File: src/rtl/uart_pkg.sv
// Shared definitions for the parameterised UART receiver: FSM states,
// character-length decode and the receive FIFO entry layout.
package uart_pkg;

    typedef enum logic [2:0] {
        ST_IDLE   = 3'd0,
        ST_START  = 3'd1,
        ST_DATA   = 3'd2,
        ST_PARITY = 3'd3,
        ST_STOP1  = 3'd4,
        ST_STOP2  = 3'd5
    } rx_state_t;

    localparam logic [1:0] LEN_5 = 2'b00;
    localparam logic [1:0] LEN_6 = 2'b01;
    localparam logic [1:0] LEN_7 = 2'b10;
    localparam logic [1:0] LEN_8 = 2'b11;

    localparam int DATA_W  = 8;
    // Entry layout: {break, framing error, parity error, data[7:0]}
    localparam int ENTRY_W = 11;

    function automatic logic [3:0] len_bits(input logic [1:0] len);
        logic [3:0] n;
        case (len)
            LEN_5:   n = 4'd5;
            LEN_6:   n = 4'd6;
            LEN_7:   n = 4'd7;
            default: n = 4'd8;
        endcase
        return n;
    endfunction

endpackage

File: src/rtl/uart_rx_fifo.sv
// Receive FIFO with wrapping pointers, occupancy count and a sticky
// overflow flag; the head entry is read combinationally.
module uart_rx_fifo #(
    parameter int WIDTH = 11,
    parameter int DEPTH = 4
) (
    input  logic                     clk,
    input  logic                     reset_n,
    input  logic                     push,
    input  logic [WIDTH-1:0]         wdata,
    input  logic                     pop,
    input  logic                     ovf_clr,
    output logic [WIDTH-1:0]         rdata,
    output logic [$clog2(DEPTH):0]   count,
    output logic                     overflow
);

    localparam int AW = $clog2(DEPTH);
    localparam logic [AW:0] FULL_CNT = (AW+1)'(DEPTH);

    logic [WIDTH-1:0] mem [DEPTH];
    logic [AW-1:0]    wptr;
    logic [AW-1:0]    rptr;
    logic             full;
    logic             empty;
    logic             do_push;
    logic             do_pop;

    assign full    = (count == FULL_CNT);
    assign empty   = (count == '0);
    assign do_pop  = pop & ~empty;
    // A pop in the same clk frees the slot, so a full FIFO still accepts.
    assign do_push = push & (~full | do_pop);
    assign rdata   = mem[rptr];

    always_ff @(posedge clk or negedge reset_n) begin
        if (!reset_n) begin
            wptr     <= '0;
            rptr     <= '0;
            count    <= '0;
            overflow <= 1'b0;
        end else begin
            if (do_push) wptr <= wptr + AW'(1);
            if (do_pop)  rptr <= rptr + AW'(1);
            case ({do_push, do_pop})
                2'b10:   count <= count + (AW+1)'(1);
                2'b01:   count <= count - (AW+1)'(1);
                default: count <= count;
            endcase
            if (push && full && !do_pop) overflow <= 1'b1;
            else if (ovf_clr)            overflow <= 1'b0;
        end
    end

    always_ff @(posedge clk) begin
        if (do_push) mem[wptr] <= wdata;
    end

endmodule

File: src/rtl/uart_rx_param.sv
// Oversampling UART receiver with majority-vote filter, configurable frame
// format, break detection and a small receive FIFO.
module uart_rx_param
    import uart_pkg::*;
#(
    parameter int OVERSAMPLE = 16,
    parameter int FIFO_DEPTH = 4
) (
    input  logic                          clk,
    input  logic                          reset_n,
    input  logic                          baud_clock,
    input  logic                          rx,
    input  logic [1:0]                    cfg_len,
    input  logic                          cfg_par_en,
    input  logic                          cfg_par_odd,
    input  logic                          cfg_stop2,
    output logic [7:0]                    rx_data,
    output logic                          rx_valid,
    input  logic                          rx_ready,
    output logic                          parity_err,
    output logic                          framing_err,
    output logic                          break_det,
    output logic                          overflow,
    input  logic                          ovf_clr,
    output logic [$clog2(FIFO_DEPTH):0]   rx_count,
    output logic                          rx_idle
);

    localparam int CW = $clog2(OVERSAMPLE);
    localparam logic [CW-1:0] HALF_M1 = CW'(OVERSAMPLE/2 - 1);
    localparam logic [CW-1:0] FULL_M1 = CW'(OVERSAMPLE - 1);

    rx_state_t          state;
    rx_state_t          state_nx;
    logic               sync1;
    logic               sync2;
    logic [2:0]         filt3;
    logic               filt;
    logic [CW-1:0]      cnt;
    logic [2:0]         bitn;
    logic               pend;
    logic               brk_hold;
    logic [1:0]         len_l;
    logic               par_en_l;
    logic               par_odd_l;
    logic               stop2_l;
    logic [DATA_W-1:0]  data_sh;
    logic               par_acc;
    logic               any_one;
    logic               perr;
    logic               ferr;
    logic               brk;
    logic               last_data;
    logic               cnt_clr;
    logic               cnt_inc;
    logic               latch;
    logic               smp;
    logic               fin;
    logic               push;
    logic               pop;
    logic [ENTRY_W-1:0] head;

    // Input conditioning: two-flop synchroniser, then 3-tap majority vote.
    always_ff @(posedge clk or negedge reset_n) begin
        if (!reset_n) begin
            sync1 <= 1'b1;
            sync2 <= 1'b1;
            filt3 <= 3'b111;
        end else begin
            sync1 <= rx;
            sync2 <= sync1;
            if (baud_clock) filt3 <= {filt3[1:0], sync2};
        end
    end

    assign filt = (filt3[0] & filt3[1]) | (filt3[0] & filt3[2]) | (filt3[1] & filt3[2]);
    assign last_data = ({1'b0, bitn} == (len_bits(len_l) - 4'd1));

    always_ff @(posedge clk or negedge reset_n) begin
        if (!reset_n) state <= ST_IDLE;
        else          state <= state_nx;
    end

    // Frame sequencing: mid-bit start check, then full-bit sample points.
    always_comb begin
        state_nx = state;
        cnt_clr  = 1'b0;
        cnt_inc  = 1'b0;
        latch    = 1'b0;
        smp      = 1'b0;
        fin      = 1'b0;
        push     = 1'b0;
        case (state)
            ST_IDLE: begin
                if (baud_clock && !brk_hold && !filt) begin
                    state_nx = ST_START;
                    cnt_clr  = 1'b1;
                end
            end
            ST_START: begin
                if (baud_clock) begin
                    if (cnt == HALF_M1) begin
                        cnt_clr = 1'b1;
                        if (!filt) begin
                            state_nx = ST_DATA;
                            latch    = 1'b1;
                        end else begin
                            state_nx = ST_IDLE;
                        end
                    end else begin
                        cnt_inc = 1'b1;
                    end
                end
            end
            default: begin
                // The completed entry is written one clk after the last stop sample.
                if (pend) begin
                    push     = 1'b1;
                    state_nx = ST_IDLE;
                end else if (baud_clock) begin
                    if (cnt == FULL_M1) begin
                        smp     = 1'b1;
                        cnt_clr = 1'b1;
                        case (state)
                            ST_DATA:   if (last_data) state_nx = par_en_l ? ST_PARITY : ST_STOP1;
                            ST_PARITY: state_nx = ST_STOP1;
                            ST_STOP1:  if (stop2_l) state_nx = ST_STOP2;
                                       else         fin = 1'b1;
                            default:   fin = 1'b1;
                        endcase
                    end else begin
                        cnt_inc = 1'b1;
                    end
                end
            end
        endcase
    end

    always_ff @(posedge clk or negedge reset_n) begin
        if (!reset_n) begin
            cnt       <= '0;
            bitn      <= '0;
            pend      <= 1'b0;
            brk_hold  <= 1'b0;
            len_l     <= LEN_8;
            par_en_l  <= 1'b0;
            par_odd_l <= 1'b0;
            stop2_l   <= 1'b0;
            data_sh   <= '0;
            par_acc   <= 1'b0;
            any_one   <= 1'b0;
            perr      <= 1'b0;
            ferr      <= 1'b0;
            brk       <= 1'b0;
        end else begin
            if (cnt_clr)      cnt <= '0;
            else if (cnt_inc) cnt <= cnt + CW'(1);

            if (push)     pend <= 1'b0;
            else if (fin) pend <= 1'b1;

            // After a break, wait for the line to go idle before hunting for a start bit.
            if (push && brk)                             brk_hold <= 1'b1;
            else if (rx_idle && baud_clock && filt)      brk_hold <= 1'b0;

            if (latch) begin
                len_l     <= cfg_len;
                par_en_l  <= cfg_par_en;
                par_odd_l <= cfg_par_odd;
                stop2_l   <= cfg_stop2;
                data_sh   <= '0;
                par_acc   <= 1'b0;
                any_one   <= 1'b0;
                bitn      <= '0;
                perr      <= 1'b0;
                ferr      <= 1'b0;
                brk       <= 1'b0;
            end else if (smp) begin
                case (state)
                    ST_DATA: begin
                        data_sh[bitn] <= filt;
                        par_acc       <= par_acc ^ filt;
                        any_one       <= any_one | filt;
                        bitn          <= bitn + 3'd1;
                    end
                    ST_PARITY: begin
                        perr    <= filt ^ par_acc ^ par_odd_l;
                        any_one <= any_one | filt;
                    end
                    ST_STOP1: begin
                        ferr <= ferr | ~filt;
                        brk  <= ~any_one & ~filt;
                    end
                    default: ferr <= ferr | ~filt;
                endcase
            end
        end
    end

    // Receive FIFO and head-entry presentation.
    assign pop = rx_valid & rx_ready;

    uart_rx_fifo #(
        .WIDTH (ENTRY_W),
        .DEPTH (FIFO_DEPTH)
    ) u_fifo (
        .clk      (clk),
        .reset_n  (reset_n),
        .push     (push),
        .wdata    ({brk, ferr, perr, data_sh}),
        .pop      (pop),
        .ovf_clr  (ovf_clr),
        .rdata    (head),
        .count    (rx_count),
        .overflow (overflow)
    );

    assign rx_valid    = (rx_count != '0);
    assign rx_data     = rx_valid ? head[7:0] : 8'h00;
    assign parity_err  = rx_valid & head[8];
    assign framing_err = rx_valid & head[9];
    assign break_det   = rx_valid & head[10];
    assign rx_idle     = (state == ST_IDLE);

endmodule

File: config.mk
export PLATFORM = ihp-sg13g2
export DESIGN_NAME = uart_rx_param
export DESIGN_NICKNAME = d
export VERILOG_FILES = /design/src/rtl/uart_pkg.sv /design/src/rtl/uart_rx_fifo.sv /design/src/rtl/uart_rx_param.sv
export SDC_FILE = /design/constraint.sdc
export NUM_CORES = 1
export LEC_CHECK = 0
export BUFFER_PORTS_ARGS = -buffer_cell sg13g2_buf_1
export CORE_UTILIZATION = 32
export DETAILED_ROUTE_END_ITERATION = 12
export HOLD_SLACK_MARGIN = 0.1
export SLEW_MARGIN = 0
export SYNTH_ARGS = -nofsm -noshare
export SYNTH_HDL_FRONTEND = slang
export SYNTH_SLANG_ARGS = --single-unit
File: constraint.sdc
create_clock -name clk -period 1.2 [get_ports clk]
set_input_delay 0 -clock clk [delete_from_list [all_inputs] [get_ports clk]]
set_output_delay 0 -clock clk [all_outputs]
set_load 0.02 [all_outputs]
File: ihp-sg13g2_excerpts/config.mk
# From ihp-sg13g2/config.mk (excerpt)
# The design's config.mk overrides what is set with ?=.
export DONT_USE_CELLS += \
sg13g2_lgcp_1 \
sg13g2_sighold \
sg13g2_slgcp_1 \
sg13g2_dfrbp_2
export CORE_MARGIN ?= 17.5
export PLACE_DENSITY ?= 0.65
export MIN_ROUTING_LAYER    ?= Metal2
export MAX_ROUTING_LAYER    ?= Metal5
File: ihp-sg13g2_excerpts/tech.lef
# From ihp-sg13g2/lef/sg13g2_tech.lef (excerpt)
LAYER Metal2
  TYPE ROUTING ;
  DIRECTION VERTICAL ;
  PITCH 0.48 ;
  WIDTH 0.20 ;
END Metal2
LAYER Metal3
  TYPE ROUTING ;
  DIRECTION HORIZONTAL ;
  PITCH 0.42 ;
  WIDTH 0.20 ;
END Metal3
LAYER Metal4
  TYPE ROUTING ;
  DIRECTION VERTICAL ;
  PITCH 0.48 ;
  WIDTH 0.20 ;
END Metal4
LAYER Metal5
  TYPE ROUTING ;
  DIRECTION HORIZONTAL ;
  PITCH 0.42 ;
  WIDTH 0.20 ;
END Metal5
# From ihp-sg13g2/lef/sg13g2_stdcell.lef (excerpt)
SITE CoreSite
  CLASS CORE ;
  SIZE 0.48 BY 3.78 ;
END CoreSite
File: ihp-sg13g2_excerpts/setRC.tcl
# From ihp-sg13g2/setRC.tcl (excerpt)
# Resistance in kohm and capacitance in pF, per um of wire. Final timing uses extracted values instead.
set_layer_rc -layer Metal2 -resistance 2.53519E-03 -capacitance 1.69121E-04
set_layer_rc -layer Metal3 -resistance 1.54329E-03 -capacitance 1.82832E-04
set_layer_rc -layer Metal4 -resistance 6.31424E-04 -capacitance 1.66454E-04
set_layer_rc -layer Metal5 -resistance 6.84051E-04 -capacitance 8.57431E-05
set_wire_rc -signal -resistance 2.07259E-03 -capacitance 1.73072E-04
set_wire_rc -clock -resistance 2.48603E-03 -capacitance 1.44812E-04
File: ihp-sg13g2_excerpts/cells.lib
/* Parts of the Liberty data used for synthesis and timing (excerpt, values as in the source). It
   holds, for a selection of cell families, the type with the most total area after synthesis of the
   first run. It also covers part of the worst setup path after synthesis of the first run. Some of
   that path's arcs have their delay table, in full. Further tables are examples, with their first
   few index points only. Everything else is left out. */
/* ihp-sg13g2/lib/sg13g2_stdcell_typ_1p20V_25C.lib */
library (sg13g2_stdcell_typ_1p20V_25C) {
  delay_model : table_lookup;
  capacitive_load_unit (1,pf);
  leakage_power_unit : "1pW";
  time_unit : "1ns";
  voltage_unit : "1V";
  input_threshold_pct_fall : 50;
  input_threshold_pct_rise : 50;
  nom_temperature : 25;
  nom_voltage : 1.2;
  output_threshold_pct_fall : 50;
  output_threshold_pct_rise : 50;
  slew_lower_threshold_pct_fall : 20;
  slew_lower_threshold_pct_rise : 20;
  slew_upper_threshold_pct_fall : 80;
  slew_upper_threshold_pct_rise : 80;
  operating_conditions (sg13g2_stdcell_typ_1p20V_25C) {
    process : 1;
    temperature : 25;
    voltage : 1.2;
  }
  lu_table_template (TIMING_DELAY_7x7ds1) {
    variable_1 : input_net_transition;
    variable_2 : total_output_net_capacitance;
  }
  power_lut_template (passive_POWER_7x1ds1) {
    variable_1 : input_transition_time;
  }
  cell (sg13g2_a21oi_1) {
    area : 9.072;
    cell_leakage_power : 114.477;
    pin (Y) {
      direction : "output";
      function : "!((A1*A2)+B1)";
    }
    pin (A1) {
      direction : "input";
      capacitance : 0.00301392;
    }
    pin (A2) {
      direction : "input";
      capacitance : 0.00304949;
    }
    pin (B1) {
      direction : "input";
      capacitance : 0.00287829;
    }
  }
  cell (sg13g2_buf_2) {
    area : 9.072;
    pin (X) {
      direction : "output";
      function : "A";
      timing () {
        related_pin : "A";
        timing_sense : positive_unate;
        timing_type : combinational;
        cell_rise (TIMING_DELAY_7x7ds1) {
          index_1 ("0.0186, 0.0966, 0.174, 0.3294, 0.6408, 1.263, 2.5074");
          index_2 ("0.001, 0.0468, 0.078, 0.1296, 0.216, 0.36, 0.6");
          values ( \
            "0.0560683, 0.126202, 0.169967, 0.241918, 0.362315, 0.562233, 0.895548", \
            "0.0935084, 0.164723, 0.20844, 0.280341, 0.400506, 0.601202, 0.934418", \
            "0.117733, 0.190429, 0.234213, 0.306203, 0.42641, 0.626761, 0.960431", \
            "0.152792, 0.229717, 0.272788, 0.344359, 0.46425, 0.664215, 0.997503", \
            "0.200937, 0.287749, 0.330368, 0.401223, 0.520785, 0.719891, 1.05289", \
            "0.26609, 0.368462, 0.411913, 0.48229, 0.601108, 0.800279, 1.13212", \
            "0.354724, 0.48041, 0.528316, 0.600564, 0.719995, 0.917843, 1.24889" \
          );
        }
      }
    }
    pin (A) {
      direction : "input";
      capacitance : 0.00261926;
    }
  }
  cell (sg13g2_dfrbpq_1) {
    area : 48.9888;
    cell_leakage_power : 510.516;
    pin (Q) {
      direction : "output";
      function : "IQ";
    }
    pin (CLK) {
      direction : "input";
      capacitance : 0.00276968;
      internal_power () {
        rise_power (passive_POWER_7x1ds1) {
          index_1 ("0.0186, 0.0966, 0.174");
          values ( \
            "0.0110468, 0.0106605, 0.0106869" \
          );
        }
      }
    }
    pin (D) {
      direction : "input";
      capacitance : 0.00141962;
    }
    pin (RESET_B) {
      direction : "input";
      capacitance : 0.00508666;
    }
    ff (IQ,IQN) {
      clear : "RESET_B'";
      clocked_on : "CLK";
      next_state : "D";
    }
  }
  cell (sg13g2_mux2_1) {
    area : 18.144;
    cell_leakage_power : 246.339;
    pin (X) {
      direction : "output";
      function : "(!S*A0)+(S*A1)";
    }
    pin (A0) {
      direction : "input";
      capacitance : 0.00278055;
    }
    pin (A1) {
      direction : "input";
      capacitance : 0.00288461;
    }
    pin (S) {
      direction : "input";
      capacitance : 0.00505031;
    }
  }
  cell (sg13g2_nor2b_1) {
    area : 9.072;
    pin (Y) {
      direction : "output";
      function : "!(A+!B_N)";
      timing () {
        related_pin : "B_N";
        timing_sense : positive_unate;
        timing_type : combinational;
        cell_rise (TIMING_DELAY_7x7ds1) {
          index_1 ("0.0186, 0.0966, 0.174, 0.3294, 0.6408, 1.263, 2.5074");
          index_2 ("0.001, 0.0234, 0.039, 0.0648, 0.108, 0.18, 0.3");
          values ( \
            "0.0718906, 0.203199, 0.292994, 0.441362, 0.689935, 1.10338, 1.79305", \
            "0.105429, 0.236985, 0.327056, 0.475574, 0.724119, 1.13847, 1.82787", \
            "0.126989, 0.258726, 0.348764, 0.49739, 0.746092, 1.15988, 1.85035", \
            "0.15766, 0.290193, 0.380441, 0.529099, 0.777586, 1.19165, 1.88131", \
            "0.199678, 0.335331, 0.425212, 0.574097, 0.822785, 1.23694, 1.92687", \
            "0.257633, 0.399417, 0.489182, 0.638048, 0.887326, 1.3009, 1.99071", \
            "0.33249, 0.488753, 0.578974, 0.728364, 0.977157, 1.39116, 2.08124" \
          );
        }
      }
    }
    pin (A) {
      direction : "input";
      capacitance : 0.00292348;
    }
    pin (B_N) {
      direction : "input";
      capacitance : 0.00226593;
    }
  }
}
### Word level (Yosys, flattened, before mapping)

Memories as Yosys holds them, arrays and structs flattened.
Index checks and enable logic that the tools add are counted.

* bits in registers: 43
* RAM bits: 44
* bits of input ports: 11
* output and inout bits: 17
* logic and storage cells: 182
* memories kept: 1

* add/subtract/negate cells: 7
* $lt $le $gt $ge: 2
* eq/ne operators: 18
* multiplexer cells: 75
* bitwise operators: 21
* reduce and logical (&&, ||, !) cells: 36

Memory list
* u_fifo.mem: depth 4, bits a word 11, rd ports 1, clocked after memory_dff 0, wr ports 1, line uart_rx_fifo.sv:21 `logic [WIDTH-1:0] mem [DEPTH];`

Operator list (count)
* 2-to-1 mux 1 bit: 47
* 2-to-1 mux 3 bit: 12
* 2-to-1 mux 8 bit: 4
* nonzero test 2 bit: 10
* case mux 3 bit (2 select lines): 2
* case mux 4 bit (3 select lines): 1
* bitwise AND 1 bit: 10
* AND reduction 2 bit: 5
* case mux 3 bit (3 select lines): 1
* bitwise mux 8 bit: 1
* logical AND 1 bit: 8
* 2-to-1 mux 4 bit: 2
* AND reduction 8 bit: 1
* adder 3 x 1 -> 3 bit, second input constant: 2
* equality test 3 x 2 -> 1 bit, second input constant: 2
* equality test 3 bit, second input constant: 2
* logical NOT 3 bit: 2
* case mux 1 bit (2 select lines): 3
* nonzero test 3 bit: 2
* nonzero test 6 bit: 1
* inequality test 5 x 4 -> 1 bit, second input constant: 1
* inequality test 5 bit, second input constant: 1
* OR 1 bit: 5
* adder 2 x 1 -> 2 bit, second input constant: 2
* other kinds (21): 32

### Longest topological paths before layout

Gate-level depths: netlist of the first run.

* depth after elaboration: 10
* mapped depth: 8
* gate-level depth less buffers: 5

### By module

From an unflattened synthesis of the first run, not the netlist that was laid out.

* cell total of the unflattened synthesis: 375
* area, all modules: 7966.8 um2

Modules (own cells, without submodules)
* uart_rx_fifo: instances 1, cells an instance 164, area an instance 4456.1 um2, seq. area each 2547.4 um2
* uart_rx_param: instances 1, cells an instance 211, area an instance 3510.7 um2, seq. area each 1714.6 um2

### Worst setup path before layout of the first run

Ideal clock, no wire load.

* path kind: register to register
* start: register u_fifo.count[2]
* end: memory u_fifo.mem[1][9]
* setup time: 122 ps
* arrival time: 986 ps
* required time: 1078 ps
* path slack: 92 ps
* stages on the path, launching flop included: 8
* path buffers: 3
* period minus slack after synthesis: 1108 ps
* cell sequence: dfrbpq_1 > buf_4 > nor2b_1 > a21oi_2 > nand3b_1 > buf_2 > buf_8 > mux2_1

* cells in the longest elaborated chain, start to end: 7
* elaborated cells between the ends (all ways): 11
* classes of those cells: 1 x eq/ne; 2 x mux; 6 x bitwise; 2 x reduce/logical

RTL lines
* start: declaration: line uart_rx_fifo.sv:14 `output logic [$clog2(DEPTH):0] count,`
* start signal: assignment: line uart_rx_fifo.sv:46 `2'b10: count <= count + (AW+1)'(1);`
* start signal: assignment: line uart_rx_fifo.sv:47 `2'b01: count <= count - (AW+1)'(1);`
* start signal: assignment: line uart_rx_fifo.sv:48 `default: count <= count;`
* nonzero test 3 bit or logical NOT 3 bit (tied branches): line uart_rx_param.sv:218, uart_rx_fifo.sv:30
* bitwise AND 1 bit or inverter 1 bit (tied branches): line uart_rx_param.sv:201, uart_rx_fifo.sv:31
* bitwise AND 1 bit: line uart_rx_fifo.sv:31 `assign do_pop = pop & ~empty;`
* OR 1 bit *: line uart_rx_fifo.sv:33 `assign do_push = push & (~full | do_pop);`
* bitwise AND 1 bit *: line uart_rx_fifo.sv:33
* 2-to-1 mux 1 bit *: line uart_rx_fifo.sv:56 `if (do_push) mem[wptr] <= wdata;`
* 2-to-1 mux 1 bit (implied by the code) *: line uart_rx_fifo.sv:56
* end: declaration: line uart_rx_fifo.sv:21

Every way passes the cells marked *; elsewhere a longest branch is shown, timed or not.

### Final worst setup path of the first run

* start: register cnt[1]
* end: register state[0]

* cells in the longest elaborated chain, start to end: 3
* elaborated cells between the ends (all ways): 5
* classes of those cells: 3 x eq/ne; 2 x reduce/logical

RTL lines
* start: declaration: line uart_rx_param.sv:39 `logic [CW-1:0] cnt;`
* start signal: assignment: line uart_rx_param.sv:157 `else if (cnt_inc) cnt <= cnt + CW'(1);`
* equality test 4 x 3 -> 1 bit or equality test 4 bit (tied branches): line uart_rx_param.sv:102, uart_rx_param.sv:121
* inequality test 2 bit (no line) or nonzero test 4 bit (tied branches)
* AND reduction 8 bit (no line) *
* end signal: assignment: line uart_rx_param.sv:81 `else state <= state_nx;`
* end: declaration: line uart_rx_param.sv:33 `rx_state_t state;`

Marked as above.
A chain may end at the register's enable or synchronous reset.

### Cells and area after synthesis of the first run, for the excerpt's cell types

Cells by type
* dfrbpq_1: count 87, area of all instances 4262.0 um2
* mux2_1: count 55, area of all instances 997.9 um2
* a21oi_1: count 27, area of all instances 244.9 um2
* nor2b_1: count 20, area of all instances 181.4 um2
* buf_2: count 10, area of all instances 90.7 um2
* other types (34): count 204, area of all instances 2489.1 um2
* total: count 403, area of all instances 8266.1 um2

### Slew, load and delay along the worst setup path after synthesis of the first run

Ideal clock, no wire load.

* path kind: register to register
* clock arrival at the launching flip-flop: 0.0000 ns

Arc by arc
* dfrbpq_1: timing arc CLK -> Q, transitions rise -> rise, input slew 0.0000 ns, output load 0.0239 pF, arc delay 0.2137 ns, arrival at the output 0.2137 ns
* buf_4: timing arc A -> X, transitions rise -> rise, input slew 0.1050 ns, output load 0.0217 pF, arc delay 0.1330 ns, arrival at the output 0.3467 ns
* nor2b_1: timing arc B_N -> Y, transitions rise -> rise, input slew 0.0420 ns, output load 0.0121 pF, arc delay 0.1473 ns, arrival at the output 0.4940 ns
* a21oi_2: timing arc A2 -> Y, transitions rise -> fall, input slew 0.1206 ns, output load 0.0136 pF, arc delay 0.1050 ns, arrival at the output 0.5990 ns
* nand3b_1: timing arc B -> Y, transitions fall -> rise, input slew 0.0736 ns, output load 0.0027 pF, arc delay 0.0544 ns, arrival at the output 0.6534 ns
* buf_2: timing arc A -> X, transitions rise -> rise, input slew 0.0401 ns, output load 0.0189 pF, arc delay 0.0939 ns, arrival at the output 0.7473 ns
* buf_8: timing arc A -> X, transitions rise -> rise, input slew 0.0504 ns, output load 0.0488 pF, arc delay 0.0901 ns, arrival at the output 0.8374 ns
* mux2_1: timing arc S -> X, transitions rise -> fall, input slew 0.0387 ns, output load 0.0014 pF, arc delay 0.1485 ns, arrival at the output 0.9859 ns

* arrival time: 0.9859 ns
* required time: 1.0781 ns
* path slack: 0.0922 ns

==> results of run 1 <==
[cell type report]
cell class,count,area share (%)
timing repair buffer,108,9.98
inverter,22,1.21
sequential,87,43.2
tie,44,3.23
clock inverter,9,0.495
clock buffer,17,7.58
multi-input combinational,258,34.3
[worst paths after layout]
path,startpoint,endpoint,slack (ps)
setup / recovery,cnt[1],state[0],9
hold / removal,rx,sync1,170
setup reg to reg,cnt[1],state[0],9
hold reg to reg,sync1,sync2,190
max in group asynchronous,reset_n,bitn[2],500
min in group asynchronous,reset_n,cnt[3],390
[synthesized netlist by cell type, drive strengths merged]
master  instances  area share [%]
a21o            5            0.79
a21oi          29             3.3
a221oi         10             1.8
a22oi           8             1.0
and2            7            0.77
and3            2            0.31
and4            2            0.35
buf            35             5.9
dfrbpq         87              52
inv            22             1.4
mux2           55              12
mux4           11             5.1
nand2          14             1.2
nand2b          4            0.44
nand3          10             1.1
nand3b          2            0.31
nand4           8             1.1
nor2           13             1.3
nor2b          21             2.3
nor3            6            0.83
nor4            4            0.79
o21ai          25             2.7
or2             5            0.55
or3             8             1.2
or4             1            0.18
tiehi           1           0.088
xnor2           6             1.1
xor2            2            0.35
[metrics by stage]
step	std cells	hold slack, ps	cell area, sq um	setup WS (ps)	power, mW
6_report	545	168	9890	9.44	10.9
5_1_grt	545	173	9890	-48.8	11.3
4_1_cts	536	155	9800	0.905	10.9
3_5_place_dp	494	108	8770	-54.3	7.81
3_3_place_gp	494	106	8770	-17.3	7.72
2_1_floorplan	446	50.8	8580	92.2	7.34
[metal layers]
layer / part of all wire (%) / track usage, %
Metal2: 54 / 12.3
Metal3: 43 / 7.57
Metal4: 2.7 / 0
Metal5: 0.066 / 0
[cells in the final DEF, fill, tap and decap left out, drive strengths merged]
cell           n
a21o           5
nor2b         21
a22oi          8
tiehi         44
nand4          8
or4            1
o21ai         25
or2            5
nor4           4
mux2          55
nand2b         4
nand3         10
xor2           2
xnor2          6
nor3           6
dfrbpq        87
a221oi        10
inv           31
nor2          13
and3           2
mux4          11
nand3b         2
or3            8
and2           7
nand2         14
buf          115
and4           2
dlygate4sd3   10
a21oi         29
[worst max-delay path: stages (launching register included)]
cell and delay, ps:
dfrbpq_2 190, buf_2 80, and4_1 200, nand4_1 190, buf_2 140, a221oi_1 150
a221oi_1 100
[report_power, final]
part | total, mW | switching (mW) | internal (mW)
Clock | 2.94 | 0.924 | 2.01
Combinational | 2.52 | 1.13 | 1.39
Sequential | 5.41 | 0.411 | 5.00
Total | 10.9 | 2.46 | 8.40
[logic make-up (layout without fill, tap and decap cells)]
family / count (synthesis) / count (layout) / share of synthesized area (%)
AOI/OAI and AO/OA: 77 / 77 / 9.65
muxes: 66 / 66 / 17.1
and+or+nand+nor: 107 / 107 / 12.8
buffers and inverters: 57 / 156 / 7.35
DFF: 87 / 87 / 51.6
xor gates and xnor gates: 8 / 8 / 1.40
other: 1 / 44 / 0.0878
[timing repair]
| item | 4_1_cts | 5_1_grt |
|---|---|---|
| hold endpoints to repair | 13 | 0 |
| hold buffers | 10 | 0 |
| endpoints found under the setup margin | 30 | 29 |
| resized for setup | 11 | 8 |
| setup buffers | 6 | 9 |
| pin swaps | 6 | 6 |
[flip-flops by register name, indices dropped and copies added, names as in the netlist, 2 cells and up]
register and flops:
u_fifo.mem 44, data_sh 8, cnt 4, bitn 3, filt3 3, state 3
u_fifo.count 3, len_l 2, u_fifo.rptr 2, u_fifo.wptr 2
==> flow_summary.yaml, run 1 <==
route:
  wl_metal4_um: 367
  detailedRoute.firstPassIterationCount: 4
  vias_per_cell: 6.05
  drt_first_iter_violations: 213
  ant_nets: 0
  metal2_length_um: 7370
  dr_wl_metal3_um: 5900
  finalWirelength_um: 13600
  wl_per_cell_um: 25.0
  route.detailed.drc: 0
  vias: 3295
yosys:
  ys_seq_elements: 87
  ys_types: 39
  yosys_warnings: 1
  syn_area_sq_mm: 0.00827
  syn_avg_cell_area_sq_um: 20.5
  ys_seq_area_share_pct: 51.6
  netlist_instances: 403
final_layout:
  layout-drive-gt1-share_pct: 11.0
  regArea_sq_mm: 0.00427
  multi_input_area_sq_mm: 0.00340
  final_core_util_pct: 38.9
  area_growth_pct: 19.7
  fin_nets: 549
  n_fill_cell: 1566
  antenna_cells: 0
floorplanning:
  die_area_sq_mm: 0.0383
  initial_core_util_pct: 32.5
  coreArea_sq_mm: 0.0255
  die_h_um: 196
  io_pins: 28
  std_cell_rows: 42
  die_x_um: 196
  tap-cell-count: 0
cts:
  cts_tree: "built"
  clock_latency_ps: 290
  htree_num_levels: 4
  cts-buffers-inserted: 17
  cts_buffer_depth: 2
  cts_root_buf: "buf_8"
  cts_sinks: 87
  cts.clk_slew.worst_paths_ps: 30
global_routing:
  grt_pass1_wl_um: 21500
  grt.overflow.total: 0
  gr-usage-all-layers_pct: 4.83
  grt_pass1_vias: 3365
  grt_max_degree: 17
  antenna_found_initial: 0
sta:
  max_slew.worst_pin.slew_ps: 279
  hold_violations: 0
  drv_fanout: 1
  setup_viol: 0
  finalCritPeriodShare_pct: 99.2
  setup_tns_ps: 0
  slew_violations: 0
  rsz0062_at_grt: "true"
  fin_skew_ps: 6.37
  period_needed_ps: 1190
  relSlewSlack_pct: 88.9
  fmax_mhz: 840
worst_hold_path:
  hold_path_depth: 3
  hp-class: "input pin to flip-flop"
critical_path:
  path_class: "flip-flop to flip-flop"
  worst_setup_path_end_kind: "flip-flop"
  required_ps: 1360
  critPathMaxFanout: 3
  start_kind: "flip-flop"
  arrival_ps: 1350
  ff2ff_path_depth: 6
placed_design:
  gp_congestion: 0.460
  numPortBuffers: 27
  hpwl_um: 10200
power:
  ir_worst_vdd_mv: 16.3
  leakage_nw: 1030
  power.density_mw_per_mm2: 1100
run:
  maxCapViolations: 0
outcome:
  status: "complete, but fails checks"
  violations: "max-fanout violations"
Note: power is estimated with default switching activity, not from simulation.
==> run 2: changes to the inputs <==
--- a/config.mk
+++ b/config.mk
@@ -6,7 +6,9 @@
 export NUM_CORES = 1
 export LEC_CHECK = 0
 export BUFFER_PORTS_ARGS = -buffer_cell sg13g2_buf_1
+export CORE_ASPECT_RATIO = 0.6
 export CORE_UTILIZATION = 32
+export CTS_CLUSTER_SIZE = 8
 export DETAILED_ROUTE_END_ITERATION = 12
 export HOLD_SLACK_MARGIN = 0.1
 export SLEW_MARGIN = 0
==> run 2 against run 1 <==
The run still ends with max-fanout violations unresolved. Cell area increased by 0.79%. Flip-flop and latch count unchanged. Clock skew increased by 3.5 ps. Critical path type unchanged.
==> flow_summary.yaml, run 2 (synthesis results as in run 1) <==
floorplanning:
  tap-cell-count: 0
  die_x_um: 242
  die_area_sq_mm: 0.0387
  coreArea_sq_mm: 0.0250
  io_pins: 28
  initial_core_util_pct: 33.0
  die_h_um: 159
  std_cell_rows: 32
route:
  vias: 3324
  metal2_length_um: 7150
  route.detailed.drc: 0
  wl_per_cell_um: 27.5
  drt_first_iter_violations: 243
  vias_per_cell: 6.08
  dr_wl_metal3_um: 7650
  ant_nets: 0
  detailedRoute.firstPassIterationCount: 4
  finalWirelength_um: 15000
  wl_metal4_um: 219
final_layout:
  reg_top3: "u_fifo.mem x44, data_sh x8, cnt x4"
  final_cell_mix: "dfrbpq_1 (84), buf_1 (66), mux2_1 (55)"
  fin_cells: 547
  largest_reg_flops: 44
  top_register: "u_fifo.mem"
  final_core_util_pct: 39.8
  layout-drive-gt1-share_pct: 13.3
  area_growth_pct: 20.6
  antenna_cells: 0
  n_fill_cell: 1501
  final_common_cell: "dfrbpq_1"
  fin_nets: 551
worst_hold_path:
  hold_path_depth: 3
  hp-class: "input pin to flip-flop"
  hold_start: "baud_clock"
  whs_endpoint: "filt3[1]"
global_routing:
  grt_max_degree: 17
  grt_pass1_wl_um: 23800
  grt_pass1_vias: 3605
  antenna_found_initial: 0
  gr-usage-all-layers_pct: 5.35
  grt.overflow.total: 0
sta:
  max_slew.worst_pin.slew_ps: 273
  fin_hold_ws_ps: 114
  fmax_mhz: 859
  setup_viol: 0
  finalCritPeriodShare_pct: 97.0
  worst_slack_ps: 35.7
  period_needed_ps: 1160
  fin_skew_ps: 9.89
  hold_violations: 0
  relSlewSlack_pct: 89.1
  drv_fanout: 1
  slew_violations: 0
critical_path:
  reg2reg_slack_ps: 40
  path_class: "flip-flop to flip-flop"
  worstReg2RegStart: "state[1]"
  worst_setup_path_end_kind: "flip-flop"
  r2r-end: "state[2]"
  ff2ff_path_depth: 5
  start_kind: "flip-flop"
  critPathMaxFanout: 8
  arrival_ps: 1340
  required_ps: 1380
cts:
  cts_tree: "built"
  cts_buffer_depth: 2
  cts_sinks: 87
  htree_num_levels: 4
  cts-buffers-inserted: 17
  cts_root_buf: "buf_8"
  clock_latency_ps: 300
  cts.clk_slew.worst_paths_ps: 30
placed_design:
  numPortBuffers: 27
  dp.cells: 500
  hpwl_um: 11300
  pre_cts_ws_ps: 2.78
  gp_congestion: 0.458
power:
  ir_worst_vdd_mv: 17.3
  leakage_nw: 1010
  power.density_mw_per_mm2: 1100
outcome:
  violations: "max-fanout violations"
  status: "complete, but fails checks"
run:
  maxCapViolations: 0
## run 2: changes by cell type in the layout (fill, tap and decap cells not counted), sizes merged
cell / previous run / this run
buf: 115 / 118
dlygate4sd3: 10 / 9
## run 2: critical path: stages, from the launching register on
cell      delay (ps)
dfrbpq_1         230
buf_2            160
inv_1             70
a221oi_1         240
a21o_2           190
mux2_1           160
## run 2: worst max path at each step
| stage | startpoint | end | slack [ps] | depth (start not counted) |
|---|---|---|---|---|
| after floorplan | u_fifo.count[2] | u_fifo.mem[1][9] | 90 | 7 |
| after global placement | state[0] | len_l[1] | -40 | 5 |
| after detailed placement | cnt[3] | data_sh[5] | 3 | 6 |
| after CTS | state[1] | u_fifo.mem[2][2] | 0.2 | 5 |
| after global routing | state[1] | state[2] | -20 | 5 |
| final | state[1] | state[2] | 40 | 5 |
## run 2: report_power, final
| part | internal (mW) | switching [mW] | total, mW |
|---|---|---|---|
| Combinational | 1.43 | 1.19 | 2.62 |
| Clock | 2.02 | 0.941 | 2.96 |
| Sequential | 4.99 | 0.420 | 5.41 |
## run 2: metal layers
metal	global-route usage, %	up-vias	part of all wire (%)
Metal4	0	2	1.5
Metal1	-	1764	-
Metal2	11.3	1501	48
Metal3	10.2	57	51
Metal5	0	-	0.033
## run 2: layout make-up
cell class	instances	area (sq um)	area share (%)
clock buffers	17	749	7.52
clock inverters	9	49.0	0.491
inverters	22	120	1.20
multi-input cells	258	3410	34.2
flip-flops and latches	87	4270	42.8
tie cells	44	319	3.20
repair buffers	110	1060	10.6
## run 2: what timing repair did
| action | in CTS | in global routing |
|---|---|---|
| cloned | 0 | 0 |
| gates resized for setup | 7 | 25 |
| endpoints found under the setup margin | 20 | 50 |
| pin swaps | 2 | 7 |
| hold buffers | 9 | 0 |
| hold endpoints to repair | 11 | 0 |
| setup buffers | 2 | 10 |
## run 2: stage by stage
| step | setup TNS, ps | instance area (sq um) | total power, mW |
|---|---|---|---|
| 2_1_floorplan | 0 | 8580 | 7.34 |
| 3_3_place_gp | -154 | 8820 | 7.79 |
| 3_5_place_dp | 0 | 8820 | 7.85 |
| 4_1_cts | 0 | 9810 | 10.9 |
| 5_1_grt | -39.3 | 9970 | 11.5 |
| 6_report | 0 | 9970 | 11.0 |
==> run 3: changes to the inputs <==
--- a/config.mk
+++ b/config.mk
@@ -5,6 +5,7 @@
 export SDC_FILE = /design/constraint.sdc
 export NUM_CORES = 1
 export LEC_CHECK = 0
+export ABC_AREA = 1
 export BUFFER_PORTS_ARGS = -buffer_cell sg13g2_buf_1
 export CORE_ASPECT_RATIO = 0.6
 export CORE_UTILIZATION = 32
==> run 3 against run 2 <==
The run still ends with max-fanout violations unresolved. Die area shrank 5.8%. Flip-flop and latch count unchanged. Maximum frequency is 1.5% higher. Via count is 9.7% higher. Clock skew shrank 3.3 ps. Combinational power down 5%. Global-route usage up 0.15 points. Sequential share of layout area rose by 0.39 points. Power decreased by 7.8%.
==> flow_summary.yaml, run 3 <==
outcome:
  violations: "max-fanout violations"
  status: "complete, but fails checks"
cts:
  cts.clk_slew.worst_paths_ps: 30
  cts-buffers-inserted: 17
  cts_sinks: 87
  cts_buffer_depth: 2
  htree_num_levels: 4
  cts_root_buf: "buf_8"
  cts_tree: "built"
  clock_latency_ps: 300
route:
  vias: 3647
  wl_per_cell_um: 22.1
  detailedRoute.firstPassIterationCount: 4
  metal2_length_um: 7230
  dr_wl_metal3_um: 7160
  route.detailed.drc: 0
  finalWirelength_um: 14600
  wl_metal4_um: 161
  ant_nets: 0
  drt_first_iter_violations: 172
  vias_per_cell: 5.53
worst_hold_path:
  hp-class: "input pin to flip-flop"
  hold_start: "rx"
  hold_path_depth: 3
  whs_endpoint: "sync1"
final_layout:
  final_common_cell: "dfrbpq_1"
  regArea_sq_mm: 0.00427
  n_fill_cell: 1444
  final_core_util_pct: 42.3
  final_cell_mix: "dfrbpq_1 (81), o21ai_1 (78), nand2_1 (76)"
  largest_reg_flops: 44
  reg_top3: "u_fifo.mem x44, data_sh x8, cnt x4"
  fin_nets: 663
  antenna_cells: 0
  top_register: "u_fifo.mem"
  layout-drive-gt1-share_pct: 16.1
  multi_input_area_sq_mm: 0.00304
  area_growth_pct: 28.7
power:
  leakage_nw: 901
  p_int_mw: 7.52
  ir_worst_vdd_mv: 33.5
  total_power_mw: 10.1
  power.switching_mw: 2.61
  seq_power_share_pct: 46.3
  power.density_mw_per_mm2: 1020
  clkPwrFrac_pct: 29.2
  power_frac_comb_pct: 24.5
  swShare_pct: 25.8
placed_design:
  gp_congestion: 0.477
  hpwl_um: 10900
  numPortBuffers: 27
  pre_cts_ws_ps: -20.4
yosys:
  ys.flop_type: "dfrbpq_1"
  ys_seq_elements: 87
  yosysMostFrequentCell: "dfrbpq_1"
  synthTopCellsByArea: "dfrbpq_1 (55%), o21ai_1 (9.2%), nand2_1 (8.1%)"
  synth_top_area_share_pct: 55.5
  ys_types: 32
  yosysTopAreaCell: "dfrbpq_1"
  syn_area_sq_mm: 0.00769
  ys_seq_area_share_pct: 55.5
  netlist_instances: 489
  syn_avg_cell_area_sq_um: 15.7
  synth_common_cells: "dfrbpq_1 (87), nand2_1 (86), o21ai_1 (78)"
  yosys_warnings: 1
critical_path:
  critPathMaxFanout: 5
  crit_top_cell: "nor2_2"
  arrival_ps: 1320
  worst_setup_path_end_kind: "flip-flop"
  cpPeakStageDelay_ps: 210
  cp-startpoint: "state[1]"
  r2r-end: "data_sh[1]"
  start_kind: "flip-flop"
  ff2ff_path_depth: 11
  worstReg2RegStart: "state[1]"
  reg2reg_slack_ps: 50
  cp_slowest_cell: "dfrbpq_2"
  worstPathCellList: "nor2_2, nor2_2, inv_2, nor2_2, nand2_2, inv_4, nand2_2, nor2_2, nand2_2, nand3_1, o21ai_1"
  path_buf_inv: 2
  required_ps: 1370
  path_class: "flip-flop to flip-flop"
  critical-path-top-delay-family: "simple AND/OR/NAND/NOR gates"
floorplanning:
  coreArea_sq_mm: 0.0234
  die_h_um: 155
  initial_core_util_pct: 32.8
  std_cell_rows: 31
  io_pins: 28
  tap-cell-count: 0
  die_x_um: 235
  die_area_sq_mm: 0.0364
sta:
  fmax_mhz: 872
  fin_skew_ps: 6.62
  max_slew.worst_pin.slew_ps: 224
  finalCritPeriodShare_pct: 95.6
  slew_violations: 0
  worst_slack_ps: 52.9
  period_needed_ps: 1150
  setup_viol: 0
  hold_violations: 0
  drv_fanout: 1
  relSlewSlack_pct: 91.1
  rsz0062_at_grt: "true"
global_routing:
  antenna_found_initial: 0
  use_metal2_pct: 12.0
  grt_max_degree: 17
  grt.overflow.total: 0
  top_usage_layer: "Metal2"
  grt_pass1_vias: 3810
  metal3_usage_pct: 10.1
  grt_pass1_wl_um: 23400
  gr-usage-all-layers_pct: 5.50
  grt_use_metal4_pct: 0.0363
run:
  maxCapViolations: 0
-- run 3: layout make-up --
cell class,count,share of cell area (%)
multi-input combinational,331,30.7
timing repair buffer,118,11.3
clock inverter,9,0.495
inverter,53,3.47
tie,44,3.23
sequential,87,43.2
clock buffer,17,7.58
-- run 3: power groups by stage --
stage          sequential (mW)  clock [mW]  combinational [mW]
2_1_floorplan             4.70           0                1.39
3_3_place_gp              4.70           0                2.09
3_5_place_dp              4.71           0                2.14
4_1_cts                   4.67        3.00                2.28
5_1_grt                   4.73        3.12                2.77
6_report                  4.69        2.96                2.48
-- run 3: cell families (layout without fill, tap and decap cells) --
| logic type | after synthesis | in the layout | synth area share (%) |
|---|---|---|---|
| muxes | 2 | 2 | 0.472 |
| and+or+nand+nor | 200 | 200 | 21.6 |
| xor gates and xnor gates | 10 | 10 | 1.89 |
| other | 1 | 44 | 0.0944 |
| DFF | 87 | 87 | 55.5 |
| AOI/OAI and AO/OA | 119 | 119 | 14.2 |
| buffers and inverters | 70 | 197 | 6.21 |
-- run 3: worst min-delay path, stage by stage --
cell	delay [ps]
dlygate4sd3_1	350
buf_1	60
inv_1	30
-- run 3: worst max path at each step --
| stage | cells past startpoint | end |
|---|---|---|
| 5_1_grt | 11 | data_sh[1] |
| 3_3_place_gp | 11 | data_sh[1] |
| 2_1_floorplan | 8 | u_fifo.count[2] |
| 6_report | 11 | data_sh[1] |
| 4_1_cts | 7 | u_fifo.mem[3][2] |
| 3_5_place_dp | 10 | data_sh[3] |
-- run 3: through the flow --
step / instance area [sq um] / std cells / TNS, ps / hold slack, ps
2_1_floorplan: 8000 / 532 / 0 / 50.8
3_3_place_gp: 8480 / 595 / 0 / 113
3_5_place_dp: 8480 / 595 / -30.8 / 114
4_1_cts: 9550 / 638 / -17.3 / 164
5_1_grt: 9890 / 659 / -478 / 164
6_report: 9890 / 659 / 0 / 170
-- run 3: routing by layer --
layer / share of wire, % / vias to the layer above
Metal2: 50 / 1647
Metal5: 0 / -
Metal3: 49 / 43
Metal4: 1.1 / 0
Metal1: - / 1957
-- run 3: repair_timing --
item / in CTS / in global routing
hold buffers: 11 / 0
setup endpoints to repair: 22 / 83
setup buffers: 6 / 22
endpoints found under the hold margin: 19 / 0
gates resized for setup: 17 / 41
pin swaps: 1 / 19
